$ cat src/rtl/dino_game_ctrl.sv
// rtl/dino_game_ctrl.sv - Dino runner game sequencer: state machine, jump physics, scroll speed, BCD score
module dino_game_ctrl #(
    parameter int JUMP_V     = 12,
    parameter int GRAVITY    = 1,
    parameter int SCORE_DIV  = 6,
    parameter int SPEED_INIT = 2,
    parameter int SPEED_MAX  = 8
) (
    input  logic        clk,
    input  logic        clr,
    input  logic        tick,
    input  logic        jump,
    input  logic        restart,
    input  logic        collide,
    output logic [1:0]  game_state,
    output logic [7:0]  dino_y,
    output logic [3:0]  scroll_speed,
    output logic [15:0] score_bcd,
    output logic [15:0] hi_bcd
);

    localparam logic [1:0] S_IDLE = 2'b00;
    localparam logic [1:0] S_RUN  = 2'b01;
    localparam logic [1:0] S_OVER = 2'b10;

    localparam logic [7:0] JUMP_V_C   = 8'(JUMP_V);
    localparam logic [7:0] GRAVITY_C  = 8'(GRAVITY);
    localparam logic [7:0] DIV_LAST   = 8'(SCORE_DIV - 1);
    localparam logic [3:0] SPEED_INIT_C = 4'(SPEED_INIT);
    localparam logic [3:0] SPEED_MAX_C  = 4'(SPEED_MAX);

    logic              jump_q;
    logic              jump_pend;
    logic              jump_edge;
    logic signed [7:0] vel;
    logic [7:0]        div_cnt;
    logic signed [9:0] y_sum;
    logic [15:0]       score_inc;
    logic              tens_carry;
    logic [3:0]        speed_inc;

    assign jump_edge = jump & ~jump_q;

    // Next height candidate: unsigned height plus signed velocity, wide enough to see underflow
    assign y_sum = $signed({2'b00, dino_y}) + $signed({{2{vel[7]}}, vel});

    assign speed_inc = (scroll_speed >= SPEED_MAX_C) ? SPEED_MAX_C : scroll_speed + 4'd1;

    // BCD +1 with per-digit carry; saturates at 9999, flags carry out of the tens digit
    always_comb begin
        score_inc  = score_bcd;
        tens_carry = 1'b0;
        if (score_bcd != 16'h9999) begin
            if (score_bcd[3:0] != 4'd9) begin
                score_inc[3:0] = score_bcd[3:0] + 4'd1;
            end else begin
                score_inc[3:0] = 4'd0;
                if (score_bcd[7:4] != 4'd9) begin
                    score_inc[7:4] = score_bcd[7:4] + 4'd1;
                end else begin
                    score_inc[7:4] = 4'd0;
                    tens_carry     = 1'b1;
                    if (score_bcd[11:8] != 4'd9) begin
                        score_inc[11:8] = score_bcd[11:8] + 4'd1;
                    end else begin
                        score_inc[11:8]  = 4'd0;
                        score_inc[15:12] = score_bcd[15:12] + 4'd1;
                    end
                end
            end
        end
    end

    // Jump edge detection and a one-frame pending-jump latch
    always_ff @(posedge clk) begin
        if (clr) begin
            jump_q    <= 1'b0;
            jump_pend <= 1'b0;
        end else begin
            jump_q <= jump;
            if (restart) begin
                jump_pend <= 1'b0;
            end else if (game_state != S_RUN && game_state != S_OVER) begin
                // the edge that starts a game must not also launch a jump
                jump_pend <= 1'b0;
            end else if (tick) begin
                jump_pend <= 1'b0;
            end else if (jump_edge) begin
                jump_pend <= 1'b1;
            end
        end
    end

    // Game state machine with per-frame physics, score and speed updates
    always_ff @(posedge clk) begin
        if (clr) begin
            game_state   <= S_IDLE;
            dino_y       <= 8'd0;
            vel          <= 8'sd0;
            scroll_speed <= 4'd0;
            score_bcd    <= 16'h0000;
            hi_bcd       <= 16'h0000;
            div_cnt      <= 8'd0;
        end else if (restart) begin
            game_state   <= S_IDLE;
            dino_y       <= 8'd0;
            vel          <= 8'sd0;
            scroll_speed <= 4'd0;
            score_bcd    <= 16'h0000;
            div_cnt      <= 8'd0;
        end else begin
            case (game_state)
                S_RUN: begin
                    if (tick) begin
                        if (collide) begin
                            game_state   <= S_OVER;
                            scroll_speed <= 4'd0;
                            if (score_bcd > hi_bcd) begin
                                hi_bcd <= score_bcd;
                            end
                        end else begin
                            if (dino_y == 8'd0 && vel == 8'sd0) begin
                                if (jump_pend) begin
                                    dino_y <= JUMP_V_C;
                                    vel    <= $signed(JUMP_V_C - GRAVITY_C);
                                end
                            end else if (y_sum <= 10'sd0) begin
                                dino_y <= 8'd0;
                                vel    <= 8'sd0;
                            end else begin
                                dino_y <= y_sum[7:0];
                                vel    <= vel - $signed(GRAVITY_C);
                            end

                            if (div_cnt >= DIV_LAST) begin
                                div_cnt   <= 8'd0;
                                score_bcd <= score_inc;
                                if (tens_carry) begin
                                    scroll_speed <= speed_inc;
                                end
                            end else begin
                                div_cnt <= div_cnt + 8'd1;
                            end
                        end
                    end
                end
                S_OVER: begin
                    game_state <= S_OVER;
                end
                default: begin
                    // unused encoding 11 collapses back to IDLE
                    if (jump_edge) begin
                        game_state   <= S_RUN;
                        dino_y       <= 8'd0;
                        vel          <= 8'sd0;
                        scroll_speed <= SPEED_INIT_C;
                        score_bcd    <= 16'h0000;
                        div_cnt      <= 8'd0;
                    end else begin
                        game_state <= S_IDLE;
                    end
                end
            endcase
        end
    end

endmodule

$ cat config.mk
export PLATFORM = ihp-sg13g2
export DESIGN_NAME = dino_game_ctrl
export DESIGN_NICKNAME = d
export VERILOG_FILES = /design/src/rtl/dino_game_ctrl.sv
export SDC_FILE = /design/constraint.sdc
export NUM_CORES = 1
export LEC_CHECK = 0
export BUFFER_PORTS_ARGS = -buffer_cell sg13g2_buf_2
export CAP_MARGIN = 25
export CORE_UTILIZATION = 54
export DETAILED_ROUTE_END_ITERATION = 12
export GPL_TIMING_DRIVEN = 0
export PLACE_DENSITY = 0.86
export SLEW_MARGIN = 20
export SYNTH_ARGS = -nofsm -noshare
export SYNTH_HDL_FRONTEND = slang
export SYNTH_SLANG_ARGS = --single-unit
$ cat constraint.sdc
create_clock -name clk -period 1.65 [get_ports clk]
set_input_delay 0.165 -clock clk [delete_from_list [all_inputs] [get_ports clk]]
set_output_delay 0.165 -clock clk [all_outputs]
set_load 0.01 [all_outputs]
==> summary.txt, run 1 <==
Outcome: finished with violations
Failing checks: fanout limit, setup timing
Clk sink count: 59
Post-detail-place hpwl: 11700 um
Ant diodes: 0
Post-route DRC: 0
DR vias/cell: 6.09
Pleak: 303 nW
Max-fanout violation count: 1
Final hold violation count: 0
XOR/XNOR Fraction of Synth Area: 0.0577
Initial core utilization: 0.566
NetSw: 0.603 mW
Post-synthesis register bit count: 59
Footprint of the multi-input gates: 4130 um^2
Unique masters post-synth: 37
Fillcell total: 612
Clk slew on worst S/H paths: 30 ps
First-pass GRT wire length: 25500 um
Die area: 23500 um^2
Mapped Avg Cell Area: 14.5 um^2
Final clock skew: 5.27 ps
Clock Tree Buf Depth: 2
Req. time, crit path: 1870 ps
Fraction of layout cells with a size suffix above 1: 0.215
Routed via count: 4277
Largest family of logic cells by synthesized area: simple AND/OR/NAND/NOR gates
Simple-gate share of the synthesized area: 0.266
Place WS: -520 ps
Number of synthesis warnings: 1
CP max stage delay: 240 ps
Setup slack after layout: -121 ps
Crit path DAT: 1990 ps
Setup crit start kind: flip-flop
Peak VDD IR: 10800 uV
Cell Chain, Critical Path: a22oi_1 > o21ai_1 > a221oi_1 > buf_8 > nand2_1 > a221oi_1 > nand2b_2 > buf_2 > o21ai_1 > a21o_1
Setup crit end kind: flip-flop
Number of CTS-inserted buffers: 17
Sequential share of power: 0.576
Core Region: 13300 um^2
Largest net degree at the start of global routing: 17
Min Hold Slack: 120 ps
Clk pwr share: 0.346
Rows: 30
Unrepaired setup endpoints after global routing: yes
Register area: 2900 um^2
Mux share of post-synthesis cell area: 0.0512
NumNets Final: 705
Root buffer cell: buf_4
N_taps: 0
Max-cap violations: 0
Critical path's slowest cell: a221oi_1
P_int: 2.80 mW
Port bufs: 49
Combinational power share: 0.079
Fin util: 0.716
DR pass1 iterations: 4
Count of final setup violators: 24
Sw frac: 0.177
RePlAce Congestion: 0.483
Final period util: 1.07
Sequential fraction of the synthesis area: 0.383
Post-Synthesis Cells: 519
Syn-to-layout area delta: 26.4%
Compound-Gate Fraction of Synth Area: 0.154
Max-Slew Margin vs Limit: 0.856
Worst Hold Class: primary input to flip-flop
Gr usage total: 0.0939
Cell Pwr Density: 357 nW/um^2
IO Count: 52
Worst Path Class, Setup: flip-flop to flip-flop
Final ANT Viol Nets: 0
F_max: 565 MHz
CP Max Fanout: 6
Vias in the first global route: 3883
Top FF cell, synth: dfrbpq_1
Die span in x: 153 um
Worst-Margin Slew: 362 ps
Setup tns final: -1280 ps
TritonCTS clock tree: built
DR WL/cell: 24.0 um
Final Routed Wirelength: 16900 um
Skew-Pair Late Insertion Delay: 330 ps
Die Ht: 153 um
H-tree depth: 4
DRT iter0 DRCs: 341
Grt total ovfl: 0
Final slew viol count: 0
Initial antenna violation count: 0
Cell area after synthesis: 7550 um^2
Final period demand of the worst path: 1770 ps
[timing repair]
action | 4_1_cts | 5_1_grt
setup buffers | 21 | 29
pin swaps | 21 | 30
resized for setup | 39 | 34
hold buffers | 1 | 0
hold endpoints to repair | 1 | 0
endpoints found under the setup margin | 45 | 46
[worst max-delay path, delay by kind of cell, from the launching register on]
kind | cells | cell delay, ps
DFF | 1 | 210
AOI/OAI and AO/OA | 6 | 950
buffers and inverters | 2 | 240
and+or+nand+nor | 2 | 260
[area by class of cell]
cell class,count,share of cell area
multi-input combinational,388,0.433
sequential,59,0.304
timing repair buffer,117,0.119
tie,59,0.0449
clock buffer,17,0.0411
buffer,31,0.0407
inverter,26,0.0148
clock inverter,5,0.00285
[power groups by stage]
stage / Combinational, mW / Sequential (mW) / Clock [mW]
4_1_cts: 0.243 / 1.96 / 1.19
5_1_grt: 0.296 / 1.96 / 1.26
6_report: 0.268 / 1.96 / 1.18
3_5_place_dp: 0.224 / 1.98 / 0
2_1_floorplan: 0.170 / 1.98 / 0
3_3_place_gp: 0.212 / 1.98 / 0
[cells in the final DEF (no fill, tap or decap), drive strengths merged, types with 12 or more instances in the layout]
cell type and instances:
nor3 20, nor2b 40, a21o 16, nor2 48, a21oi 40, nand2 27, tiehi 59, xor2 17
buf 164, inv 31, nand3 12, xnor2 13, nand2b 24, dfrbpq 59, o21ai 37, and2 13
mux2 21
[cell families (layout without fill, tap and decap cells)]
| logic type | count (synthesis) | count (layout) |
|---|---|---|
| AO/OA/AOI/OAI | 113 | 113 |
| flip-flops | 59 | 59 |
| other | 1 | 59 |
| AND/OR/NAND/NOR | 224 | 224 |
| multiplexers | 21 | 21 |
| XOR/XNOR | 30 | 30 |
| buffers and inverters | 71 | 196 |
[flip-flops by register name, indices dropped and copies added (netlist names)]
register	cells
hi_bcd	16
score_bcd	16
dino_y	8
vel	8
scroll_speed	4
div_cnt	3
game_state	2
jump_pend	1
jump_q	1
[final timing paths]
kind / from / endpoint / slack, ps / depth (start not counted)
max: dino_y[0] / dino_y[7] / -120 / 10
min: tick / jump_pend / 120 / 3
max reg2reg: dino_y[0] / dino_y[7] / -120 / 10
min reg2reg: jump_pend / jump_pend / 320 / 2
[through the flow]
step           power, mW  cell area (um^2)  std cells
6_report            3.41              9540        702
5_1_grt             3.52              9540        702
4_1_cts             3.39              9240        680
3_5_place_dp        2.20              8550        643
3_3_place_gp        2.19              8430        626
2_1_floorplan       2.15              7980        577
[layer usage]
metal | GRT usage | vias to the layer above | wire [um]
Metal1 | - | 2118 | -
Metal2 | 0.259 | 1896 | 8950
Metal3 | 0.127 | 259 | 6470
Metal4 | 0.00602 | 4 | 1420
Metal5 | 0 | - | 21
[Yosys cell counts, types with 9 or more instances]
library cell  instances  area, um^2
a21o_1               16         203
a21oi_1              39         354
a221oi_1             10         145
a22oi_1              10         108
and2_1               13         118
buf_1                29         210
dfrbpq_1             59        2890
inv_1                26         142
mux2_1               18         327
nand2_1              26         189
nand2b_1             24         218
nand3_1              12         109
nand4_1               9        98.0
nor2_1               48         348
nor2b_1              40         363
nor3_1               19         172
nor4_1                9        98.0
o21ai_1              37         336
xnor2_1              13         189
xor2_1               17         247
Power figures use the tool's default switching activity.
==> run 2: changes to the inputs <==
--- a/config.mk
+++ b/config.mk
@@ -11,6 +11,7 @@
 export DETAILED_ROUTE_END_ITERATION = 12
 export GPL_TIMING_DRIVEN = 0
 export PLACE_DENSITY = 0.86
+export SETUP_SLACK_MARGIN = 0.3
 export SLEW_MARGIN = 20
 export SYNTH_ARGS = -nofsm -noshare
 export SYNTH_HDL_FRONTEND = slang
==> run 2 against run 1 <==
Against the previous run: the run still ends with fanout limit, setup timing unresolved; flip-flop and latch count unchanged; critical path depth rose by 2; total power is 4.4% higher; utilization is 8.8 points higher; sequential power is essentially flat; worst setup slack lost 71 ps; critical path type unchanged.
==> summary.txt, run 2 (synthesis gave the netlist of run 1 again) <==
Failing checks: fanout limit, setup timing
Initial antenna violation count: 0
R2R setup slack: -190 ps
Sw frac: 0.182
Final hold violation count: 0
Setup tns final: -2480 ps
Count of final setup violators: 27
Worst-Margin Slew: 370 ps
Vias in the first global route: 4194
Max-fanout violation count: 1
Post-detail-place hpwl: 11800 um
CP delay by family, top: compound AO/OA/AOI/OAI gates
P_int: 2.91 mW
Critical path's slowest cell: a221oi_1
Crit path DAT: 2060 ps
Setup slack after layout: -192 ps
Setup crit start kind: flip-flop
Max-Slew Margin vs Limit: 0.852
Largest net degree at the start of global routing: 17
Clk pwr share: 0.358
Cell Chain, Critical Path: buf_16 > a22oi_1 > o21ai_1 > buf_2 > a21oi_2 > a221oi_1 > a221oi_1 > buf_1 > nand2b_2 > buf_8 > o21ai_1 > a21o_1
Req. time, crit path: 1870 ps
Routed via count: 4776
DR vias/cell: 6.20
Die span in x: 153 um
N_taps: 0
Placed inst area: 8650 um^2
NetSw: 0.649 mW
Rows: 30
Initial core utilization: 0.566
Syn-to-layout area delta: 42.0%
Die Ht: 153 um
Setup crit end kind: flip-flop
Metal2 Routed Length: 9930 um
Metal4 WL: 2050 um
CP max stage delay: 230 ps
DR WL/cell: 25.0 um
Ant diodes: 0
Final period util: 1.12
Metal3 routed WL: 7220 um
Fraction of layout cells with a size suffix above 1: 0.261
Post-Layout Cell Count: 770
Number of CTS-inserted buffers: 17
Final slew viol count: 0
NumNets Final: 763
Worst Hold Class: primary input to flip-flop
Largest regs: hi_bcd x16, score_bcd x16
Final clock skew: 6.05 ps
Clk sink count: 59
Combinational power share: 0.091
Final ANT Viol Nets: 0
Outcome: finished with violations
Root buffer cell: buf_4
Unrepaired setup endpoints after global routing: yes
DR pass1 iterations: 5
CP Max Fanout: 4
RePlAce Congestion: 0.473
Fin util: 0.804
Place WS: -561 ps
IO Count: 52
Clk slew on worst S/H paths: 30 ps
Grt total ovfl: 0
H-tree depth: 4
Die area: 23500 um^2
Clock Tree Buf Depth: 2
Sequential share of power: 0.551
Commonest non-fill, non-tap cell in the layout: buf_1
Skew-Pair Late Insertion Delay: 340 ps
TritonCTS clock tree: built
Post-route DRC: 0
Placed Cells: 643
Cell Pwr Density: 332 nW/um^2
F_max: 543 MHz
Worst Path Class, Setup: flip-flop to flip-flop
First-pass GRT wire length: 28400 um
Gr usage total: 0.106
DRT iter0 DRCs: 488
Final period demand of the worst path: 1840 ps
Final Routed Wirelength: 19200 um
Top sig layer: Metal5
Max-cap violations: 0
Critical path buffers and inverters: 4
Pleak: 265 nW
Fin area: 10700 um^2
Peak VDD IR: 9620 uV
Core Region: 13300 um^2
Most frequent cells in the layout: buf_1 (97), buf_2 (74), tiehi (59)
Port bufs: 49
-- run 2: cell types whose count changed in the layout (fill, tap and decap cells not counted), sizes merged --
cell  before  now
buf      164  232
-- run 2: per-layer routing --
metal / vias up / global-route usage
Metal5: - / 0
Metal4: 2 / 0.00291
Metal1: 2247 / -
Metal2: 2169 / 0.300
Metal3: 358 / 0.140
-- run 2: metrics by stage --
stage          hold slack, ps  power, mW
5_1_grt                  56.0       3.68
2_1_floorplan             255       2.15
3_3_place_gp              294       2.19
6_report                 78.0       3.56
4_1_cts                  66.7       3.54
3_5_place_dp              301       2.21
-- run 2: final timing paths --
kind                                      start              end  cells past startpoint
worst max-delay path                     vel[0]        dino_y[7]                     12
worst min-delay path                       jump        jump_pend                      3
worst max register to register           vel[0]        dino_y[7]                     12
worst min register to register  scroll_speed[3]  scroll_speed[3]                      2
-- run 2: repair_timing --
item | CTS | global route
hold buffers | 1 | 0
endpoints found under the setup margin | 54 | 54
endpoints found under the hold margin | 1 | 0
gates resized for setup | 108 | 23
gates cloned | 0 | 0
setup buffers | 65 | 29
pin swaps | 59 | 45
-- run 2: layout make-up --
cell class / count / area [um^2]
clock buffers: 27 / 464
repair buffers: 161 / 1810
tie cells: 59 / 428
clock inverters: 5 / 27.2
plain buffers: 45 / 715
inverters: 26 / 142
multi-input cells: 388 / 4230
fillers: 499 / 2610
flip-flops and latches: 59 / 2910
-- run 2: worst reg2reg max path, stage by stage, from the launching register on --
cell      delay (ps)
dfrbpq_2         200
buf_16            70
a22oi_1          110
o21ai_1          190
buf_2            140
a21oi_2           70
a221oi_1         230
a221oi_1         190
buf_1            110
nand2b_2         110
buf_8             90
o21ai_1           90
a21o_1           120
-- run 2: power groups by stage --
stage	clock network [mW]	logic (mW)	registers [mW]
final	1.27	0.324	1.96
after global routing	1.37	0.350	1.96
after CTS	1.28	0.301	1.96
after detailed placement	0	0.227	1.98
after global placement	0	0.212	1.98
after floorplan	0	0.171	1.98
==> run 3: changes to the inputs <==
--- a/config.mk
+++ b/config.mk
@@ -8,6 +8,7 @@
 export BUFFER_PORTS_ARGS = -buffer_cell sg13g2_buf_2
 export CAP_MARGIN = 25
 export CORE_UTILIZATION = 54
+export CTS_CLUSTER_DIAMETER = 30
 export DETAILED_ROUTE_END_ITERATION = 12
 export GPL_TIMING_DRIVEN = 0
 export PLACE_DENSITY = 0.86
==> constraint.sdc (replaced) <==
create_clock -name clk -period 1.65 [get_ports clk]
set_input_delay 0.0825 -clock clk [delete_from_list [all_inputs] [get_ports clk]]
set_output_delay 0.0825 -clock clk [all_outputs]
set_load 0.01 [all_outputs]
==> run 3 against run 2 <==
Against the previous run: the flow still finishes with violations (fanout limit, setup timing); clock power is essentially flat; sequential share of layout area about the same; total power hardly changed; clock skew hardly changed; register-to-register slack hardly changed; hold slack lost 13 ps; critical path depth stayed put; maximum frequency decreased by 0.37%; first-iteration DRC count is 11% higher; largest power group unchanged.
==> summary.txt, run 3 (synthesis gave the netlist of run 1 again) <==
Outcome: finished with violations
Failing checks: fanout limit, setup timing
Die Ht: 153 um
Clk slew on worst S/H paths: 30 ps
Min Hold Slack: 65.4 ps
Metal3 routed WL: 7260 um
Power, Total: 3.56 mW
Vias in the first global route: 4196
Final Routed Wirelength: 19300 um
CP Max Fanout: 4
IO Count: 52
DR pass1 iterations: 5
Skew-Pair Late Insertion Delay: 340 ps
Fin area: 10700 um^2
Peak VDD IR: 9600 uV
Gr usage total: 0.106
NumNets Final: 765
Clk sink count: 59
Routed via count: 4764
Setup crit end kind: flip-flop
Largest net degree at the start of global routing: 17
Number of CTS-inserted buffers: 17
Largest regs: hi_bcd x16, score_bcd x16
Metal2 Routed Length: 9960 um
Final period util: 1.12
Syn-to-layout area delta: 42.2%
Commonest non-fill, non-tap cell in the layout: buf_1
P_int: 2.91 mW
Max-Slew Margin vs Limit: 0.848
Fin util: 0.805
Root buffer cell: buf_4
Setup tns final: -2540 ps
Setup slack after layout: -199 ps
Final slew viol count: 0
Die area: 23500 um^2
Cell Pwr Density: 332 nW/um^2
Grt total ovfl: 0
Clk pwr share: 0.358
Setup crit start kind: flip-flop
Crit path DAT: 2070 ps
Fraction of layout cells with a size suffix above 1: 0.260
Pleak: 264 nW
Sequential share of power: 0.551
RePlAce Congestion: 0.473
Max-fanout violation count: 1
Final hold violation count: 0
Most frequent cells in the layout: buf_1 (99), buf_2 (74), tiehi (59)
N_taps: 0
H-tree depth: 4
Worst Path Class, Setup: flip-flop to flip-flop
Combinational power share: 0.091
Worst-Margin Slew: 382 ps
Metal4 WL: 2030 um
Final period demand of the worst path: 1850 ps
Unrepaired setup endpoints after global routing: yes
DR WL/cell: 25.0 um
Initial antenna violation count: 0
Max-cap violations: 0
Core Region: 13300 um^2
Post-detail-place hpwl: 11800 um
Final ANT Viol Nets: 0
DRT iter0 DRCs: 542
Post-route DRC: 0
First-pass GRT wire length: 28400 um
Worst Hold Class: primary input to flip-flop
Rows: 30
TritonCTS clock tree: built
Placed inst area: 8650 um^2
Die span in x: 153 um
Count of final setup violators: 27
Clock Tree Buf Depth: 2
NetSw: 0.651 mW
Port bufs: 49
Initial core utilization: 0.566
Req. time, crit path: 1870 ps
DR vias/cell: 6.17
Final clock skew: 5.92 ps
F_max: 541 MHz
Ant diodes: 0
Sw frac: 0.183
-- run 3: area by class of cell --
class	count	area [um^2]
repair buffers	163	1820
clock inverters	5	27.2
tie cells	59	428
plain buffers	45	715
inverters	26	142
flip-flops and latches	59	2910
fillers	500	2600
multi-input cells	388	4230
clock buffers	27	464
-- run 3: power by group through the flow --
stage	Clock (mW)	Sequential [mW]	Combinational, mW
final	1.27	1.96	0.326
after global routing	1.37	1.96	0.350
after CTS	1.28	1.96	0.301
after detailed placement	0	1.98	0.227
after global placement	0	1.98	0.212
after floorplan	0	1.98	0.171
-- run 3: worst paths after layout --
path	from	end	slack, ps	depth (start not counted)
worst min register to register	scroll_speed[3]	scroll_speed[3]	320	2
worst max register to register	vel[0]	dino_y[7]	-200	12
worst min-delay path	restart	scroll_speed[3]	70	4
worst max-delay path	vel[0]	dino_y[7]	-200	12
-- run 3: layer usage --
metal,vias up,part of all wire,GRT usage
Metal5,-,0.0016,0
Metal4,7,0.11,0.00291
Metal3,340,0.38,0.140
Metal2,2165,0.52,0.301
Metal1,2252,-,-
-- run 3: metrics by stage --
stage	setup WS (ps)	instances
2_1_floorplan	50.7	577
3_3_place_gp	-179	626
3_5_place_dp	-561	643
4_1_cts	-18.1	741
5_1_grt	-283	772
6_report	-199	772
-- run 3: worst max-delay path: stages, from the launching register on --
cell	delay, ps
dfrbpq_2	200
buf_16	70
a22oi_1	110
o21ai_1	200
buf_2	150
a21oi_2	70
a221oi_1	220
a221oi_1	190
buf_1	110
nand2b_2	110
buf_8	90
o21ai_1	90
a21o_1	120
-- run 3: timing repair --
action	4_1_cts	5_1_grt
resized for setup	108	23
hold endpoints to repair	2	0
setup buffers	65	31
hold buffers	1	0
setup endpoints to repair	54	54
pin swaps	59	45
